==> config.mk <==
export PLATFORM = ihp-sg13g2
export DESIGN_NAME = opr_sequencer
export DESIGN_NICKNAME = d
export VERILOG_FILES = /design/src/rtl/opr_pkg.sv /design/src/rtl/opr_skip_eval.sv /design/src/rtl/opr_sequencer.sv
export SDC_FILE = /design/constraint.sdc
export NUM_CORES = 1
export LEC_CHECK = 0
export BUFFER_PORTS_ARGS = -buffer_cell sg13g2_buf_2
export CORE_AREA = 30 30 99 102
export CTS_CLUSTER_DIAMETER = 80
export DETAILED_ROUTE_END_ITERATION = 12
export DIE_AREA = 0 0 129 132
export PLACE_DENSITY = 0.93
export SKIP_LAST_GASP = 1
export SLEW_MARGIN = 30
export SYNTH_ARGS = -nofsm -noshare
export SYNTH_HDL_FRONTEND = slang
export SYNTH_SLANG_ARGS = --single-unit
==> constraint.sdc <==
create_clock -name CLK -period 2.4 [get_ports CLK]
set_input_delay 0.48 -clock CLK [delete_from_list [all_inputs] [get_ports CLK]]
set_output_delay 0.48 -clock CLK [all_outputs]
set_load 0.02 [all_outputs]
==> src/rtl/opr_pkg.sv <==
// Shared types for the PDP-8 OPR sequencer: step-state encoding, IR bit indices, strobe bundle.
// Pure declarations; no latency and no backpressure.
package opr_pkg;

  typedef enum logic [3:0] {
    ST_IDLE,
    ST_G1_CLR,
    ST_G1_CMP,
    ST_G1_IAC,
    ST_G1_ROT1,
    ST_G1_ROT2,
    ST_G2_SKIP,
    ST_G2_CLA,
    ST_G2_OSR,
    ST_G3_CLA,
    ST_G3_MQ,
    ST_G3_EAE,
    ST_DONE
  } opr_state_e;

  // IR bit positions, bit 0 = LSB (DEC bit 11); names alias by group.
  localparam int B_IAC = 0;
  localparam int B_BSW = 1;
  localparam int B_HLT = 1;
  localparam int B_RAL = 2;
  localparam int B_OSR = 2;
  localparam int B_RAR = 3;
  localparam int B_TST = 3;
  localparam int B_CML = 4;
  localparam int B_SNL = 4;
  localparam int B_MQL = 4;
  localparam int B_CMA = 5;
  localparam int B_SZA = 5;
  localparam int B_SCA = 5;
  localparam int B_CLL = 6;
  localparam int B_SMA = 6;
  localparam int B_MQA = 6;
  localparam int B_CLA = 7;
  localparam int B_GRP = 8;

  typedef struct packed {
    logic busy;
    logic done;
    logic clr_ac;
    logic clr_l;
    logic cm_ac;
    logic cm_l;
    logic inc_ac;
    logic rot_l;
    logic rot_r;
    logic bsw;
    logic osr_or;
    logic hlt;
    logic skip;
    logic mq_to_ac;
    logic ac_to_mq;
    logic eae_req;
    logic eae_err;
  } opr_strb_t;

  function automatic logic is_opr(input logic [2:0] opcode);
    return opcode == 3'b111;
  endfunction

endpackage

==> src/rtl/opr_skip_eval.sv <==
// Group-2 skip condition: OR of selected AC/L tests, inverted by the sense bit.
// Purely combinational, zero latency; no backpressure.
module opr_skip_eval (
  input  logic i_sma,
  input  logic i_sza,
  input  logic i_snl,
  input  logic i_rev,
  input  logic i_ac_neg,
  input  logic i_ac_zero,
  input  logic i_link,
  output logic o_skip
);

  logic w_cond;

  assign w_cond = (i_sma & i_ac_neg) | (i_sza & i_ac_zero) | (i_snl & i_link);
  assign o_skip = i_rev ? ~w_cond : w_cond;

endmodule

==> src/rtl/opr_sequencer.sv <==
// Sequences one PDP-8 OPR instruction into registered one-cycle datapath strobes.
// G1 done in 6 cycles, G2 in 4, G3 in 3 (+EAE wait); START ignored while busy.
module opr_sequencer
  import opr_pkg::*;
#(
  parameter bit EAE_EN      = 1'b1,
  parameter int EAE_TIMEOUT = 0
) (
  input  logic        CLK,
  input  logic        RESET,
  input  logic        START,
  input  logic [11:0] IR,
  input  logic        AC_ZERO,
  input  logic        AC_NEG,
  input  logic        LINK,
  input  logic        EAE_ACK,
  output logic        BUSY,
  output logic        DONE,
  output logic        CLR_AC,
  output logic        CLR_L,
  output logic        CM_AC,
  output logic        CM_L,
  output logic        INC_AC,
  output logic        ROT_L,
  output logic        ROT_R,
  output logic        BSW,
  output logic        OSR_OR,
  output logic        HLT,
  output logic        SKIP,
  output logic        MQ_TO_AC,
  output logic        AC_TO_MQ,
  output logic        EAE_REQ,
  output logic        EAE_ERR
);

  localparam int CW = (EAE_TIMEOUT > 0) ? $clog2(EAE_TIMEOUT + 1) : 1;
  localparam logic [CW-1:0] LAST_CNT = CW'((EAE_TIMEOUT > 0) ? EAE_TIMEOUT - 1 : 0);

  opr_state_e r_state;
  opr_state_e w_nxt;
  logic [7:0] r_ir;
  logic [7:0] w_ir;
  logic [CW-1:0] r_cnt;
  opr_strb_t r_strb;
  opr_strb_t w_strb;
  logic w_accept;
  logic w_eae_need;
  logic w_expire;
  logic w_skip;
  logic w_rot_l;
  logic w_rot_r;

  assign w_accept   = (r_state == ST_IDLE) && START && is_opr(IR[11:9]);
  // Strobes for the first step are computed from the live IR on the accepting edge.
  assign w_ir       = w_accept ? IR[7:0] : r_ir;
  assign w_eae_need = EAE_EN && ((r_ir[3:1] != 3'b000) || r_ir[B_SCA]);
  assign w_expire   = (EAE_TIMEOUT != 0) && (r_cnt == LAST_CNT);
  assign w_rot_l    = w_ir[B_RAL] & ~w_ir[B_RAR];
  assign w_rot_r    = w_ir[B_RAR] & ~w_ir[B_RAL];

  // Flags are captured on the edge entering the skip step so SKIP can be a registered strobe.
  opr_skip_eval u_skip (
    .i_sma     (w_ir[B_SMA]),
    .i_sza     (w_ir[B_SZA]),
    .i_snl     (w_ir[B_SNL]),
    .i_rev     (w_ir[B_TST]),
    .i_ac_neg  (AC_NEG),
    .i_ac_zero (AC_ZERO),
    .i_link    (LINK),
    .o_skip    (w_skip)
  );

  always_comb begin
    w_nxt = r_state;
    case (r_state)
      ST_IDLE: begin
        if (w_accept) begin
          if (!IR[B_GRP])      w_nxt = ST_G1_CLR;
          else if (!IR[B_IAC]) w_nxt = ST_G2_SKIP;
          else                 w_nxt = ST_G3_CLA;
        end
      end
      ST_G1_CLR:  w_nxt = ST_G1_CMP;
      ST_G1_CMP:  w_nxt = ST_G1_IAC;
      ST_G1_IAC:  w_nxt = ST_G1_ROT1;
      ST_G1_ROT1: w_nxt = ST_G1_ROT2;
      ST_G1_ROT2: w_nxt = ST_DONE;
      ST_G2_SKIP: w_nxt = ST_G2_CLA;
      ST_G2_CLA:  w_nxt = ST_G2_OSR;
      ST_G2_OSR:  w_nxt = ST_DONE;
      ST_G3_CLA:  w_nxt = ST_G3_MQ;
      ST_G3_MQ:   w_nxt = w_eae_need ? ST_G3_EAE : ST_DONE;
      ST_G3_EAE: begin
        if (EAE_ACK || w_expire) w_nxt = ST_DONE;
      end
      ST_DONE:    w_nxt = ST_IDLE;
      default:    w_nxt = ST_IDLE;
    endcase
  end

  always_comb begin
    w_strb      = '0;
    w_strb.busy = (w_nxt != ST_IDLE);
    w_strb.done = (w_nxt == ST_DONE);
    case (w_nxt)
      ST_G1_CLR: begin
        w_strb.clr_ac = w_ir[B_CLA];
        w_strb.clr_l  = w_ir[B_CLL];
      end
      ST_G1_CMP: begin
        w_strb.cm_ac = w_ir[B_CMA];
        w_strb.cm_l  = w_ir[B_CML];
      end
      ST_G1_IAC:  w_strb.inc_ac = w_ir[B_IAC];
      ST_G1_ROT1: begin
        w_strb.rot_l = w_rot_l;
        w_strb.rot_r = w_rot_r;
        w_strb.bsw   = w_ir[B_BSW] & ~w_ir[B_RAL] & ~w_ir[B_RAR];
      end
      // Second rotate step turns RAL/RAR into RTL/RTR.
      ST_G1_ROT2: begin
        w_strb.rot_l = w_rot_l & w_ir[B_BSW];
        w_strb.rot_r = w_rot_r & w_ir[B_BSW];
      end
      ST_G2_SKIP: w_strb.skip = w_skip;
      ST_G2_CLA:  w_strb.clr_ac = w_ir[B_CLA];
      ST_G2_OSR: begin
        w_strb.osr_or = w_ir[B_OSR];
        w_strb.hlt    = w_ir[B_HLT];
      end
      ST_G3_CLA:  w_strb.clr_ac = w_ir[B_CLA];
      ST_G3_MQ: begin
        w_strb.mq_to_ac = w_ir[B_MQA];
        w_strb.ac_to_mq = w_ir[B_MQL];
      end
      ST_G3_EAE:  w_strb.eae_req = 1'b1;
      ST_DONE:    w_strb.eae_err = (r_state == ST_G3_EAE) && !EAE_ACK && w_expire;
      default: ;
    endcase
  end

  always_ff @(posedge CLK) begin
    if (RESET) begin
      r_state <= ST_IDLE;
      r_ir    <= '0;
      r_strb  <= '0;
    end else begin
      r_state <= w_nxt;
      r_ir    <= w_ir;
      r_strb  <= w_strb;
    end
  end

  // Counts cycles already spent waiting in the EAE step.
  always_ff @(posedge CLK) begin
    if (RESET || (r_state != ST_G3_EAE)) begin
      r_cnt <= '0;
    end else begin
      r_cnt <= r_cnt + CW'(1);
    end
  end

  assign BUSY     = r_strb.busy;
  assign DONE     = r_strb.done;
  assign CLR_AC   = r_strb.clr_ac;
  assign CLR_L    = r_strb.clr_l;
  assign CM_AC    = r_strb.cm_ac;
  assign CM_L     = r_strb.cm_l;
  assign INC_AC   = r_strb.inc_ac;
  assign ROT_L    = r_strb.rot_l;
  assign ROT_R    = r_strb.rot_r;
  assign BSW      = r_strb.bsw;
  assign OSR_OR   = r_strb.osr_or;
  assign HLT      = r_strb.hlt;
  assign SKIP     = r_strb.skip;
  assign MQ_TO_AC = r_strb.mq_to_ac;
  assign AC_TO_MQ = r_strb.ac_to_mq;
  assign EAE_REQ  = r_strb.eae_req;
  assign EAE_ERR  = r_strb.eae_err;

endmodule
==> ihp-sg13g2_excerpts/config.mk <==
# Excerpt of ihp-sg13g2/config.mk
# A value set with ?= is a default, which the design's own settings replace.
export DONT_USE_CELLS += \
sg13g2_lgcp_1 \
sg13g2_sighold \
sg13g2_slgcp_1 \
sg13g2_dfrbp_2
export IO_PLACER_V ?= Metal2
export IO_PLACER_H ?= Metal3
export MIN_ROUTING_LAYER    ?= Metal2
export MAX_ROUTING_LAYER    ?= Metal5
==> ihp-sg13g2_excerpts/tech.lef <==
# Excerpt of ihp-sg13g2/lef/sg13g2_tech.lef
LAYER Metal1
  TYPE ROUTING ;
  DIRECTION HORIZONTAL ;
  PITCH 0.42 ;
  WIDTH 0.16 ;
END Metal1
LAYER Metal2
  TYPE ROUTING ;
  DIRECTION VERTICAL ;
  PITCH 0.48 ;
  WIDTH 0.20 ;
END Metal2
LAYER Metal3
  TYPE ROUTING ;
  DIRECTION HORIZONTAL ;
  PITCH 0.42 ;
  WIDTH 0.20 ;
END Metal3
LAYER Metal4
  TYPE ROUTING ;
  DIRECTION VERTICAL ;
  PITCH 0.48 ;
  WIDTH 0.20 ;
END Metal4
LAYER Metal5
  TYPE ROUTING ;
  DIRECTION HORIZONTAL ;
  PITCH 0.42 ;
  WIDTH 0.20 ;
END Metal5
# Excerpt of ihp-sg13g2/lef/sg13g2_stdcell.lef
SITE CoreSite
  CLASS CORE ;
  SIZE 0.48 BY 3.78 ;
END CoreSite
==> ihp-sg13g2_excerpts/setRC.tcl <==
# Excerpt of ihp-sg13g2/setRC.tcl
# kohm/um and pF/um, for estimates until the routed wires are extracted.
set_layer_rc -layer Metal2 -resistance 2.53519E-03 -capacitance 1.69121E-04
set_layer_rc -layer Metal3 -resistance 1.54329E-03 -capacitance 1.82832E-04
set_layer_rc -layer Metal4 -resistance 6.31424E-04 -capacitance 1.66454E-04
set_layer_rc -layer Metal5 -resistance 6.84051E-04 -capacitance 8.57431E-05
set_wire_rc -signal -resistance 2.07259E-03 -capacitance 1.73072E-04
set_wire_rc -clock -resistance 2.48603E-03 -capacitance 1.44812E-04
==> ihp-sg13g2_excerpts/cells.lib <==
/* Parts of the Liberty data used for synthesis and timing (excerpt, values as in the source). It
   holds, for a selection of cell families, the type with the most instances after synthesis of the
   first run. Some cells of the worst setup path after synthesis of the first run are included.
   Delay tables are given for some arcs of that path. Other cells, attributes and tables are
   omitted. */
/* ihp-sg13g2/lib/sg13g2_stdcell_typ_1p20V_25C.lib */
library (sg13g2_stdcell_typ_1p20V_25C) {
  delay_model : table_lookup;
  capacitive_load_unit (1,pf);
  leakage_power_unit : "1pW";
  time_unit : "1ns";
  voltage_unit : "1V";
  nom_temperature : 25;
  nom_voltage : 1.2;
  operating_conditions (sg13g2_stdcell_typ_1p20V_25C) {
    process : 1;
    temperature : 25;
    voltage : 1.2;
  }
  lu_table_template (TIMING_DELAY_7x7ds1) {
    variable_1 : input_net_transition;
    variable_2 : total_output_net_capacitance;
  }
  cell (sg13g2_a21oi_1) {
    area : 9.072;
    cell_leakage_power : 114.477;
    pin (Y) {
      direction : "output";
      function : "!((A1*A2)+B1)";
    }
    pin (A1) {
      direction : "input";
      capacitance : 0.00301392;
    }
    pin (A2) {
      direction : "input";
      capacitance : 0.00304949;
    }
    pin (B1) {
      direction : "input";
      capacitance : 0.00287829;
    }
  }
  cell (sg13g2_dfrbpq_1) {
    area : 48.9888;
    cell_leakage_power : 510.516;
    pin (Q) {
      direction : "output";
      function : "IQ";
    }
    pin (CLK) {
      direction : "input";
      capacitance : 0.00276968;
    }
    pin (D) {
      direction : "input";
      capacitance : 0.00141962;
    }
    pin (RESET_B) {
      direction : "input";
      capacitance : 0.00508666;
    }
    ff (IQ,IQN) {
      clear : "RESET_B'";
      clocked_on : "CLK";
      next_state : "D";
    }
  }
  cell (sg13g2_nand2_1) {
    area : 7.2576;
    cell_leakage_power : 81.2456;
    pin (Y) {
      direction : "output";
      function : "!(A*B)";
    }
    pin (A) {
      direction : "input";
      capacitance : 0.00288593;
    }
    pin (B) {
      direction : "input";
      capacitance : 0.00297812;
    }
  }
  cell (sg13g2_nand4_1) {
    area : 10.8864;
    pin (Y) {
      direction : "output";
      function : "!(A*B*C*D)";
      timing () {
        related_pin : "D";
        timing_sense : negative_unate;
        timing_type : combinational;
        cell_fall (TIMING_DELAY_7x7ds1) {
          index_1 ("0.0186, 0.0966, 0.174, 0.3294, 0.6408, 1.263, 2.5074");
          index_2 ("0.001, 0.0234, 0.039, 0.0648, 0.108, 0.18, 0.3");
          values ( \
            "0.0829563, 0.26089, 0.383439, 0.585524, 0.924268, 1.4886, 2.429", \
            "0.108794, 0.289985, 0.412895, 0.615797, 0.954387, 1.51909, 2.45905", \
            "0.1265, 0.313436, 0.436884, 0.639755, 0.978807, 1.54337, 2.48389", \
            "0.15249, 0.354015, 0.480567, 0.684932, 1.02435, 1.58912, 2.53059", \
            "0.187634, 0.422377, 0.557601, 0.77073, 1.11463, 1.68012, 2.62139", \
            "0.228723, 0.531543, 0.685669, 0.918641, 1.28188, 1.86062, 2.80524", \
            "0.284925, 0.693449, 0.885356, 1.15815, 1.56272, 2.18255, 3.1595" \
          );
        }
      }
    }
    pin (A) {
      direction : "input";
      capacitance : 0.00287103;
    }
    pin (B) {
      direction : "input";
      capacitance : 0.00301034;
    }
    pin (C) {
      direction : "input";
      capacitance : 0.00302907;
    }
    pin (D) {
      direction : "input";
      capacitance : 0.00299934;
    }
  }
  cell (sg13g2_nor2b_1) {
    area : 9.072;
    cell_leakage_power : 130.258;
    pin (Y) {
      direction : "output";
      function : "!(A+!B_N)";
      timing () {
        related_pin : "B_N";
        timing_sense : positive_unate;
        timing_type : combinational;
        cell_rise (TIMING_DELAY_7x7ds1) {
          index_1 ("0.0186, 0.0966, 0.174, 0.3294, 0.6408, 1.263, 2.5074");
          index_2 ("0.001, 0.0234, 0.039, 0.0648, 0.108, 0.18, 0.3");
          values ( \
            "0.0718906, 0.203199, 0.292994, 0.441362, 0.689935, 1.10338, 1.79305", \
            "0.105429, 0.236985, 0.327056, 0.475574, 0.724119, 1.13847, 1.82787", \
            "0.126989, 0.258726, 0.348764, 0.49739, 0.746092, 1.15988, 1.85035", \
            "0.15766, 0.290193, 0.380441, 0.529099, 0.777586, 1.19165, 1.88131", \
            "0.199678, 0.335331, 0.425212, 0.574097, 0.822785, 1.23694, 1.92687", \
            "0.257633, 0.399417, 0.489182, 0.638048, 0.887326, 1.3009, 1.99071", \
            "0.33249, 0.488753, 0.578974, 0.728364, 0.977157, 1.39116, 2.08124" \
          );
        }
      }
    }
    pin (A) {
      direction : "input";
      capacitance : 0.00292348;
    }
    pin (B_N) {
      direction : "input";
      capacitance : 0.00226593;
    }
  }
}
* Yosys cells after proc, flatten, opt, wreduce, memory -nomap -nowiden
Cells that the tools add are included.
** Word-level totals
- Flip-flop bits (word level) :: 28
- Logic and storage cells :: 90
** Cells by class
- Equality and inequality tests :: 24
- Mux-type cells :: 10
- Bitwise gates (word level) :: 22
- Reductions and logical operators :: 16
** Operators with widths (number)
- one-hot mux 4 bit (11 select lines) :: 1
- == test 4 bit, second input constant :: 9
- == test 4 x 3 -> 1 bit, second input constant :: 8
- OR reduction 2 bit :: 9
- == test 4 x 2 -> 1 bit, second input constant :: 4
- 2-to-1 mux 4 bit :: 4
- NOT 1 bit :: 11
- bitwise AND 1 bit :: 9
- == test 4 x 1 -> 1 bit, second input constant :: 2
- 2-to-1 mux 8 bit :: 1
- zero test 4 bit :: 1
- one-hot mux 2 bit (2 select lines) :: 1
- nonzero test 4 bit :: 1
- == test 3 bit, second input constant :: 1
- 2-to-1 mux 3 bit :: 1
- nonzero test 3 bit :: 1
- OR reduction 3 bit :: 1
- logical AND 1 bit :: 2
- 2-to-1 mux 1 bit :: 2
- OR 1 bit :: 2
- logical OR 1 bit :: 1

* Longest topological paths before layout
Gate-level depths: netlist of the first run.
- Depth in word-level cells :: 9
- Gate-level depth with buffers :: 6

* Hierarchy
Synthesis of the first run repeated with hierarchy kept, for this count alone.
** Unflattened totals
- Cell total of the unflattened synthesis :: 135
- Area total of the unflattened synthesis :: 2554.7 µm²
** By module, submodules not included
- opr_sequencer :: instances 1, cells each 132, area each 2516.6 µm², sequential area each 1371.7 µm²
- opr_skip_eval :: instances 1, cells each 3, area each 38.1 µm², sequential area each 0.0 µm²

* Worst setup path after synthesis of the first run
No wires, ideal clock.
- Path type :: in2reg
- Start point :: input START
- End point :: register r_strb (netlist bit CLR_L)
- Data arrival time :: 1.269 ns
- Data required time :: 2.280 ns
- Path slack :: 1.010 ns
- Cell stages on the path :: 5
- Path buffers :: 0
- Path through :: nand4_1 -> or4_1 -> mux2_1 -> nor2b_1 -> and4_1
** On the way
- Word-level cells in the longest chain between the ends :: 7
- Elaborated cells between the ends (all ways) :: 8
** RTL lines
- start: declaration :: line opr_sequencer.sv:11 : input logic START,
- logical AND 1 bit (*) (2 in series) :: line opr_sequencer.sv:53 : assign w_accept = (r_state == ST_IDLE) && START && is_opr(IR[11:9]);
- 2-to-1 mux 4 bit :: line opr_sequencer.sv:77 : if (w_accept) begin
- one-hot mux 4 bit (11 select lines) :: line opr_sequencer.sv:75 : case (r_state)
- == test 4 x 1 -> 1 bit :: line opr_sequencer.sv:105 : case (w_nxt)
- NOT 1 bit (no source line)
- OR reduction 2 bit (no source line)
- end signal: assignment :: line opr_sequencer.sv:150 : r_strb <= w_strb;
- end: declaration :: line opr_sequencer.sv:44 : opr_strb_t r_strb;
Mark *: on every way between the ends. The rest lies on a longest branch, timed or not.
A chain may end at the register's enable or synchronous reset.

* Worst setup path in the final report of the first run
- Start point :: input START
- End point :: register r_strb (netlist bit HLT)
** On the way
- Word-level cells in the longest chain between the ends :: 7
- Elaborated cells between the ends (all ways) :: 8
** RTL lines (line)
- logical AND 1 bit (*) (2 in series) :: opr_sequencer.sv:53
- 2-to-1 mux 4 bit :: opr_sequencer.sv:77
- one-hot mux 4 bit (11 select lines) :: opr_sequencer.sv:75
- == test 4 bit :: opr_sequencer.sv:105
- NOT 1 bit (no source line)
- OR reduction 2 bit (no source line)
Marked as above.

* Use of the excerpt's cells after synthesis of the first run
** Instances and area
- dfrbpq_1 :: number 28, area 1371.7 µm²
- a21oi_1 :: number 15, area 136.1 µm²
- nand2_1 :: number 15, area 108.9 µm²
- nor2b_1 :: number 9, area 81.6 µm²
- nand4_1 :: number 3, area 32.7 µm²
- other types (25) :: number 81, area 887.2 µm²
- all cells :: number 151, area 2618.1 µm²

* Worst setup path after synthesis of the first run, arc by arc
No wires, ideal clock.
** Launch
- Path type :: in2reg
- Arrival at the input port :: 0.4800 ns
** Arcs
- nand4_1 :: timing arc D->Y, edge in and out rise->fall, input slew 0.0000 ns, fanout 3, load 0.0085 pF, cell delay 0.1361 ns, output arrival 0.6161 ns
- or4_1 :: timing arc C->X, edge in and out fall->fall, input slew 0.1283 ns, fanout 3, load 0.0136 pF, cell delay 0.2497 ns, output arrival 0.8658 ns
- mux2_1 :: timing arc S->X, edge in and out fall->rise, input slew 0.0761 ns, fanout 2, load 0.0048 pF, cell delay 0.1520 ns, output arrival 1.0178 ns
- nor2b_1 :: timing arc B_N->Y, edge in and out rise->rise, input slew 0.0392 ns, fanout 2, load 0.0039 pF, cell delay 0.0980 ns, output arrival 1.1158 ns
- and4_1 :: timing arc C->X, edge in and out rise->rise, input slew 0.0633 ns, fanout 1, load 0.0014 pF, cell delay 0.1534 ns, output arrival 1.2693 ns
** End of the path
- Data arrival time :: 1.2693 ns
- Data required time :: 2.2797 ns
- Path slack :: 1.0104 ns

==> summary.md, run 1 <==
| Metric | Value |
|---|---|
| Max VDD drop | `1.48 mV` |
| Die height | `132 um` |
| Sum Neg Setup Slack | `0 ns` |
| Multi-input gate area | `1130 um^2` |
| Post-layout minimum cycle time | `1.51 ns` |
| Outcome | `completed` |
| Total grt overflow | `0` |
| Vias | `1238` |
| DIE AREA | `17000 um^2` |
| Antenna Nets Post-Route | `0` |
| Min-Delay Path Class | `flop to flop` |
| PD cells | `289 nW/um^2` |
| Most common cell after layout, fill and taps aside | `buf_2` |
| Slew Limit Headroom | `0.873` |
| HPWL Detailed | `4310 um` |
| Max-fanout violation count | `0` |
| NumNets Final | `238` |
| Leakage power | `107 nW` |
| Metal4 usage | `0` |
| Synth Register Bits | `28` |
| Final Skew | `0.00932 ns` |
| Max-cap viol count | `0` |
| Worst-path clk slew | `0.08 ns` |
| Crit Path Class | `input pin to flop` |
| Sequential-to-total area share from yosys stat | `0.524` |
| CTS max path bufs | `2` |
| Mapped Avg Cell Area | `17.3 um^2` |
| Yosys warns | `1` |
| H-tree Lvls | `2` |
| DRT iter0 DRCs | `88` |
| IO buf count | `34` |
| Top-area cell type share of the netlist area | `0.524` |
| Share of layout cells above drive strength 1 | `0.198` |
| Synth cell types | `30` |
| Total GRT Usage | `0.0398` |
| Top area cells in the synthesized netlist | `dfrbpq_1 52%, a21oi_1 5.2%, mux2_1 4.9%` |
| Area grow syn2layout | `20.5%` |
| Core area | `4670 um^2` |
| Ant diodes | `0` |
| Initial antenna violation count | `0` |
| Starting Density | `0.561` |
| Busiest grt layer | `Metal2` |
| Metal3 Use GR | `0.0611` |
| First-pass GRT wire length | `7500 um` |
| Fmax | `662 MHz` |
| Worst r2r path cells | `6` |
| Critical path endpoint category | `flop` |
| Crit path max fanout | `8` |
| Post-Synthesis Cells | `151` |
| Final setup fails | `0` |
| Num ports | `36` |
| Metal2 Resource Use GR | `0.102` |
| Drt pass-1 iters | `4` |
| Clock buffer count from CTS | `5` |
| DRC | `0` |
| Max-slew violations | `0` |
| Fillers | `239` |
| Number of global-route vias before repair | `1181` |
| Crit path DAT | `1.59 ns` |
| Vias/cell | `5.71` |
| Drt wl/cell | `23.3 um` |
| Tap Count | `0` |
| Die width | `129 um` |
| Post-CTS Setup Inserts | `0` |
| Worst Hold Depth | `1` |
| Post-cts hold buffer count | `0` |
| RSZ-0062 raised after global routing | `no` |
| Num rows | `18` |
| Largest area contributor in the netlist | `dfrbpq_1` |
| Post-synth design cell area | `2620 um^2` |
| CP Launch Type | `input pin` |
| Measured slew at the worst slew-check pin | `0.319 ns` |
| Largest net degree at the start of global routing | `9` |
| Final wirelength | `5060 um` |
| Root Driver | `buf_2` |
| Final hold violations | `0` |
| WHS | `0.329 ns` |
| FF/Latch Area | `1370 um^2` |
| Most frequent cells in the layout | `39 x buf_2, 28 x dfrbpq_1, 28 x tiehi` |
| CTS tree | `done` |
| Post-CTS Resized | `0` |
| Final Core Density | `0.676` |
| Clock sink total | `28` |
| CP Data Required Time | `2.48 ns` |
| Worst skew pair latency | `0.20 ns` |
| Final period utilization | `0.629` |
| GP Congestion | `0.521` |
==> per-stage QoR <==
step	area, um^2	std cells	power, W	setup slack [ns]
after CTS	3160	217	0.000915	0.915
final	3160	217	0.000912	0.890
after floorplan	2810	178	0.000759	1.01
after detailed placement	3110	212	0.000796	0.702
after global placement	3110	212	0.000793	0.767
after global routing	3160	217	0.000938	0.828
==> routing by layer <==
layer | up-vias | wire [um]
Metal4 | 0 | 137
Metal3 | 30 | 2090
Metal1 | 657 | -
Metal5 | - | 0
Metal2 | 551 | 2830
==> synth_stat cells <==
| library cell | count |
|---|---|
| dfrbpq_1 | 28 |
| a21oi_1 | 15 |
| nand2_1 | 15 |
| nor2b_1 | 9 |
| nor2_1 | 8 |
| and4_1 | 7 |
| mux2_1 | 7 |
| and2_1 | 6 |
| nor3_1 | 6 |
| o21ai_1 | 6 |
| inv_1 | 5 |
| nand3b_1 | 5 |
| buf_1 | 4 |
| a221oi_1 | 3 |
| buf_2 | 3 |
| nand4_1 | 3 |
| nor4_1 | 3 |
| or2_1 | 3 |
| nand2b_1 | 2 |
| nand3_1 | 2 |
| nor4_2 | 2 |
| a21o_1 | 1 |
| a22oi_1 | 1 |
| buf_4 | 1 |
| nand2_2 | 1 |
| nand2b_2 | 1 |
| or4_1 | 1 |
| tiehi | 1 |
| tielo | 1 |
| xor2_1 | 1 |
==> critical path: stages <==
cell and delay (ns):
buf_2 0.06, nand4_1 0.21, or4_1 0.34, buf_1 0.19
mux2_1 0.18, and4_1 0.14
==> worst paths after layout <==
check                             start                 to  slack [ns]
setup reg to reg  r_state[0]$_SDFF_PP0_     HLT$_SDFF_PP0_        0.98
hold / removal       r_ir[0]$_SDFF_PP0_  INC_AC$_SDFF_PP0_        0.33
setup / recovery                  START     HLT$_SDFF_PP0_        0.89
hold reg to reg      r_ir[0]$_SDFF_PP0_  INC_AC$_SDFF_PP0_        0.33
==> report_power, final <==
part | switching (W) | internal (W)
Sequential | 0.00000848 | 0.000648
Combinational | 0.0000754 | 0.0000521
Clock | 0.0000855 | 0.0000420
==> final cells by class <==
cell class	count	share of cell area
repair buffers	42	0.116
inverters	5	0.00863
clock buffers	5	0.0144
multi-input cells	108	0.359
tie cells	29	0.0667
flip-flops and latches	28	0.435
==> logic make-up after synthesis <==
family | synth area share
other | 0.00554
muxes | 0.0485
DFF | 0.524
buffers and inverters | 0.0374
and+or+nand+nor | 0.281
xor gates and xnor gates | 0.00554
AOI/OAI and AO/OA | 0.0984
==> state kept, by name, indices dropped and copies added (netlist names) <==
signal / cells
r_ir: 8
r_state: 4
AC_TO_MQ: 1
BSW: 1
BUSY: 1
CLR_AC: 1
CLR_L: 1
CM_AC: 1
CM_L: 1
DONE: 1
EAE_REQ: 1
HLT: 1
INC_AC: 1
MQ_TO_AC: 1
OSR_OR: 1
ROT_L: 1
ROT_R: 1
SKIP: 1
Power figures use the tool's default switching activity.
==> inputs of run 2 (changes only) <==
--- a/config.mk
+++ b/config.mk
@@ -6,11 +6,11 @@
 export NUM_CORES = 1
 export LEC_CHECK = 0
 export BUFFER_PORTS_ARGS = -buffer_cell sg13g2_buf_2
-export CORE_AREA = 30 30 99 102
+export CORE_AREA = 30 30 105 108
 export CTS_CLUSTER_DIAMETER = 80
 export DETAILED_ROUTE_END_ITERATION = 12
-export DIE_AREA = 0 0 129 132
-export PLACE_DENSITY = 0.93
+export DIE_AREA = 0 0 135 138
+export PLACE_DENSITY = 0.85
 export SKIP_LAST_GASP = 1
 export SLEW_MARGIN = 30
 export SYNTH_ARGS = -nofsm -noshare
==> constraint.sdc (replaced) <==
create_clock -name CLK -period 1.3 [get_ports CLK]
set_input_delay 0.26 -clock CLK [delete_from_list [all_inputs] [get_ports CLK]]
set_output_delay 0.26 -clock CLK [all_outputs]
set_load 0.02 [all_outputs]
==> summary.md, run 2 (synthesized netlist as in run 1, its figures left out) <==
| Metric | Value |
|---|---|
| Ant diodes | `0` |
| Share of layout cells above drive strength 1 | `0.201` |
| Final setup fails | `0` |
| Largest net degree at the start of global routing | `9` |
| Reg-to-Reg Start | `r_state[0]$_SDFF_PP0_` |
| HPWL Detailed | `4530 um` |
| Drt wl/cell | `23.1 um` |
| Top cell by count, worst path | `and4_1` |
| Metal2 Routed Length | `2770 um` |
| PD cells | `543 nW/um^2` |
| Most common cell after layout, fill and taps aside | `buf_2` |
| Max VDD drop | `4.87 mV` |
| CP Depth | `5` |
| CP Data Required Time | `1.38 ns` |
| IO buf count | `34` |
| Largest Register | `r_ir` |
| Design Area, Final | `3270 um^2` |
| WL Metal3 | `2320 um` |
| NumNets Final | `250` |
| FF/Latch Area | `1370 um^2` |
| Top Registers | `r_ir (8), r_state (4)` |
| H-tree Lvls | `2` |
| Core area | `5620 um^2` |
| Measured slew at the worst slew-check pin | `0.237 ns` |
| Worst setup slack after layout | `0.0885 ns` |
| Multi-input gate area | `1130 um^2` |
| Worst path slowest cell | `and4_1` |
| Final Core Density | `0.582` |
| Number of global-route vias before repair | `1297` |
| Worst skew pair latency | `0.20 ns` |
| DIE AREA | `18600 um^2` |
| Drt pass-1 iters | `4` |
| Max-slew violations | `0` |
| CP startpoint | `r_state[0]$_SDFF_PP0_` |
| Post-layout minimum cycle time | `1.21 ns` |
| First-pass GRT wire length | `8230 um` |
| Routed Metal4 length | `195 um` |
| Total grt overflow | `0` |
| Top Layer Used | `Metal4` |
| Crit path DAT | `1.29 ns` |
| Fmax | `825 MHz` |
| Min-Delay Path Class | `input pin to flop` |
| Fillers | `321` |
| Crit path max fanout | `4` |
| Starting Density | `0.465` |
| Tap Count | `0` |
| Final wirelength | `5290 um` |
| Slew Limit Headroom | `0.905` |
| DRT iter0 DRCs | `53` |
| Post-cts hold buffer count | `0` |
| Max-cap viol count | `0` |
| Root Driver | `buf_4` |
| Num rows | `20` |
| Final hold violations | `0` |
| Worst-path clk slew | `0.05 ns` |
| Worst r2r path cells | `5` |
| Buf+Inv Stages, Crit Path | `0` |
| Largest register FFs | `8` |
| Min-delay src | `RESET` |
| Worst slack, placed | `-0.0710 ns` |
| CP Launch Type | `flop` |
| Area grow syn2layout | `25.1%` |
| Placed Cells | `222` |
| Crit path max-delay family | `simple AND/OR/NAND/NOR gates` |
| Leakage power | `158 nW` |
| GP Congestion | `0.507` |
| Final Skew | `0.00197 ns` |
| Cell Area, Placed | `3190 um^2` |
| Num ports | `36` |
| Most frequent cells in the layout | `37 x buf_2, 28 x dfrbpq_1, 28 x tiehi` |
| CTS max path bufs | `2` |
| Worst-path cell chain | `nor4_2 > nand2b_2 > a221oi_1 > and4_1 > and4_1` |
| Die width | `135 um` |
| Max-fanout violation count | `0` |
| Die height | `138 um` |
| Initial antenna violation count | `0` |
| Worst Hold Depth | `2` |
| Crit Path Class | `flop to flop` |
| Final period utilization | `0.932` |
| DRC | `0` |
| Total GRT Usage | `0.0403` |
| CTS tree | `done` |
| Clock sink total | `28` |
| Final std cells w/o fill | `229` |
| Antenna Nets Post-Route | `0` |
| Vias/cell | `5.37` |
| Vias | `1230` |
| Clock buffer count from CTS | `5` |
| Largest stage delay, worst path | `0.23 ns` |
| RSZ-0062 raised after global routing | `no` |
| Critical path endpoint category | `flop` |
| Outcome | `completed` |
-- run 2: changes by cell type in the layout (fill, tap and decap cells not counted) --
cell,before,now
buf_2,39,37
buf_4,0,5
buf_1,8,17
-- run 2: cell type report --
class,count,area share
inverters,5,0.00831
repair buffers,54,0.140
tie cells,29,0.0643
flip-flops and latches,28,0.419
multi-input cells,108,0.346
clock buffers,5,0.0222
-- run 2: power by group --
part           switching (W)  total (W)  internal (W)
logic               0.000136   0.000242      0.000105
clock network       0.000170   0.000313      0.000142
registers          0.0000191    0.00122       0.00121
total               0.000326    0.00178       0.00145
-- run 2: final timing paths --
path	endpoint	slack [ns]
setup / recovery	CLR_L$_SDFF_PP0_	0.09
hold / removal	r_ir[4]$_SDFF_PP0_	0.22
setup reg to reg	CLR_L$_SDFF_PP0_	0.09
hold reg to reg	r_ir[0]$_SDFF_PP0_	0.32
-- run 2: routing by layer --
| layer | global-route usage | up-vias |
|---|---|---|
| Metal3 | 0.0624 | 20 |
| Metal5 | 0 | - |
| Metal1 | - | 686 |
| Metal4 | 0 | 0 |
| Metal2 | 0.102 | 524 |
-- run 2: repair_timing --
action / in CTS / in global routing
endpoints found under the setup margin: 0 / 8
setup buffers: 0 / 2
gates resized for setup: 0 / 1
hold endpoints to repair: 0 / 0
-- run 2: through the flow --
stage          power (W)  hold WS, ns  setup TNS, ns
6_report         0.00178        0.224              0
5_1_grt          0.00185        0.222              0
4_1_cts          0.00179        0.220              0
3_5_place_dp     0.00148        0.308         -0.244
3_3_place_gp     0.00148        0.301        -0.0717
2_1_floorplan    0.00140        0.272              0
==> inputs of run 3 (changes only) <==
--- a/config.mk
+++ b/config.mk
@@ -10,7 +10,7 @@
 export CTS_CLUSTER_DIAMETER = 80
 export DETAILED_ROUTE_END_ITERATION = 12
 export DIE_AREA = 0 0 135 138
-export PLACE_DENSITY = 0.85
+export PLACE_DENSITY = 0.72
 export SKIP_LAST_GASP = 1
 export SLEW_MARGIN = 30
 export SYNTH_ARGS = -nofsm -noshare
==> summary.md, run 3 (synthesized netlist as in run 1, its figures left out) <==
| Metric | Value |
|---|---|
| Final hold violations | `0` |
| CTS tree | `done` |
| Largest stage delay, worst path | `0.25 ns` |
| Combinational power share | `0.138` |
| Clk pwr share | `0.174` |
| Vias/cell | `5.65` |
| Worst-path clk slew | `0.05 ns` |
| Largest Register | `r_ir` |
| Drt pass-1 iters | `4` |
| CP Data Required Time | `1.37 ns` |
| DIE AREA | `18600 um^2` |
| Final setup fails | `0` |
| Clock sink total | `28` |
| DRC | `0` |
| Post-CTS Setup Inserts | `0` |
| Sequential share of power | `0.688` |
| Core area | `5620 um^2` |
| Vias | `1278` |
| Fmax | `830 MHz` |
| Crit path max fanout | `8` |
| Total power | `0.00178 W` |
| Max-slew violations | `0` |
| CP Launch Type | `flop` |
| Post-layout minimum cycle time | `1.20 ns` |
| Max-fanout violation count | `0` |
| Reg2reg setup slack | `0.1 ns` |
| Num ports | `36` |
| Antenna Nets Post-Route | `0` |
| DRT iter0 DRCs | `61` |
| RSZ-0062 raised after global routing | `no` |
| Most common cell after layout, fill and taps aside | `buf_2` |
| Max-cap viol count | `0` |
| Most frequent cells in the layout | `38 x buf_2, 28 x tiehi, 27 x dfrbpq_1` |
| Worst Hold Depth | `2` |
| Worst skew pair latency | `0.19 ns` |
| Final Skew | `0.00450 ns` |
| Die height | `138 um` |
| Starting Density | `0.465` |
| Max VDD drop | `8.94 mV` |
| Share of layout cells above drive strength 1 | `0.212` |
| PD cells | `548 nW/um^2` |
| Psw | `0.000330 W` |
| IO buf count | `34` |
| Die width | `135 um` |
| Worst slack, placed | `-0.0539 ns` |
| Clock buffer count from CTS | `5` |
| Final wirelength | `5430 um` |
| CTS max path bufs | `2` |
| Largest net degree at the start of global routing | `9` |
| GP Congestion | `0.512` |
| Ant diodes | `0` |
| Top Registers | `r_ir (8), r_state (4)` |
| Worst path slowest cell | `dfrbpq_1` |
| Total grt overflow | `0` |
| HPWL Detailed | `4630 um` |
| Measured slew at the worst slew-check pin | `0.226 ns` |
| Fillers | `323` |
| Crit Path Class | `flop to flop` |
| Tap Count | `0` |
| H-tree Lvls | `2` |
| Internal power | `0.00145 W` |
| Leakage power | `160 nW` |
| Area grow syn2layout | `24.4%` |
| NumNets Final | `247` |
| Number of global-route vias before repair | `1280` |
| Outcome | `completed` |
| Critical path endpoint category | `flop` |
| Total GRT Usage | `0.0397` |
| Final Core Density | `0.579` |
| Num rows | `20` |
| Worst r2r path cells | `5` |
| Initial antenna violation count | `0` |
| Largest register FFs | `8` |
| Worst-path cell chain | `or2_1 > or4_1 > mux2_1 > nor2b_1 > and4_1` |
| Root Driver | `buf_4` |
| Final period utilization | `0.926` |
| First-pass GRT wire length | `8250 um` |
| Slew Limit Headroom | `0.910` |
| Min-Delay Path Class | `input pin to flop` |
| Worst setup slack after layout | `0.0958 ns` |
| Drt wl/cell | `24.0 um` |
| Crit path DAT | `1.28 ns` |
| Sw Share | `0.185` |
-- run 3: changes by cell type in the layout (fill, tap and decap cells not counted) --
cell,before,now
dfrbpq_1,28,27
buf_1,17,13
dfrbpq_2,0,1
buf_2,37,38
-- run 3: cell type report --
type	count	area (um^2)	share of cell area
repair buffers	51	439	0.135
flip-flops and latches	28	1370	0.422
multi-input cells	108	1130	0.348
inverters	5	27.2	0.00836
tie cells	29	210	0.0646
clock buffers	5	72.6	0.0223
-- run 3: repair_timing --
| action | 4_1_cts | 5_1_grt |
|---|---|---|
| hold buffers | 0 | 0 |
| gates resized for setup | 0 | 2 |
| endpoints found under the setup margin | 0 | 2 |
-- run 3: through the flow --
stage / setup TNS [ns] / cell area, um^2 / instances / hold slack, ns
6_report: 0 / 3260 / 226 / 0.209
4_1_cts: 0 / 3250 / 226 / 0.201
2_1_floorplan: 0 / 2810 / 178 / 0.272
3_3_place_gp: 0 / 3180 / 221 / 0.302
5_1_grt: 0 / 3260 / 226 / 0.214
3_5_place_dp: -0.194 / 3180 / 221 / 0.312
-- run 3: final timing paths --
kind	start	endpoint
setup / recovery	r_state[1]$_SDFF_PP0_	CLR_L$_SDFF_PP0_
hold / removal	RESET	r_ir[1]$_SDFF_PP0_
setup reg to reg	r_state[1]$_SDFF_PP0_	CLR_L$_SDFF_PP0_
hold reg to reg	r_ir[0]$_SDFF_PP0_	r_ir[0]$_SDFF_PP0_
-- run 3: power by group through the flow --
stage                     clock network, W  logic [W]  registers (W)
after global placement                   0   0.000238        0.00124
final                             0.000311   0.000246        0.00123
after global routing              0.000354   0.000269        0.00123
after CTS                         0.000326   0.000243        0.00122
after floorplan                          0   0.000163        0.00124
after detailed placement                 0   0.000242        0.00124
-- run 3: routing by layer --
layer	routed length, um	part of all wire	global-route usage
Metal5	0	0	0
Metal4	192	0.035	0
Metal3	2360	0.44	0.0640
Metal2	2870	0.53	0.0981
-- run 3: critical path: cells and delay by family (launching register included) --
kind	cells	cell delay, ns
multiplexers	1	0.17
flip-flops	1	0.25
AND/OR/NAND/NOR	4	0.66
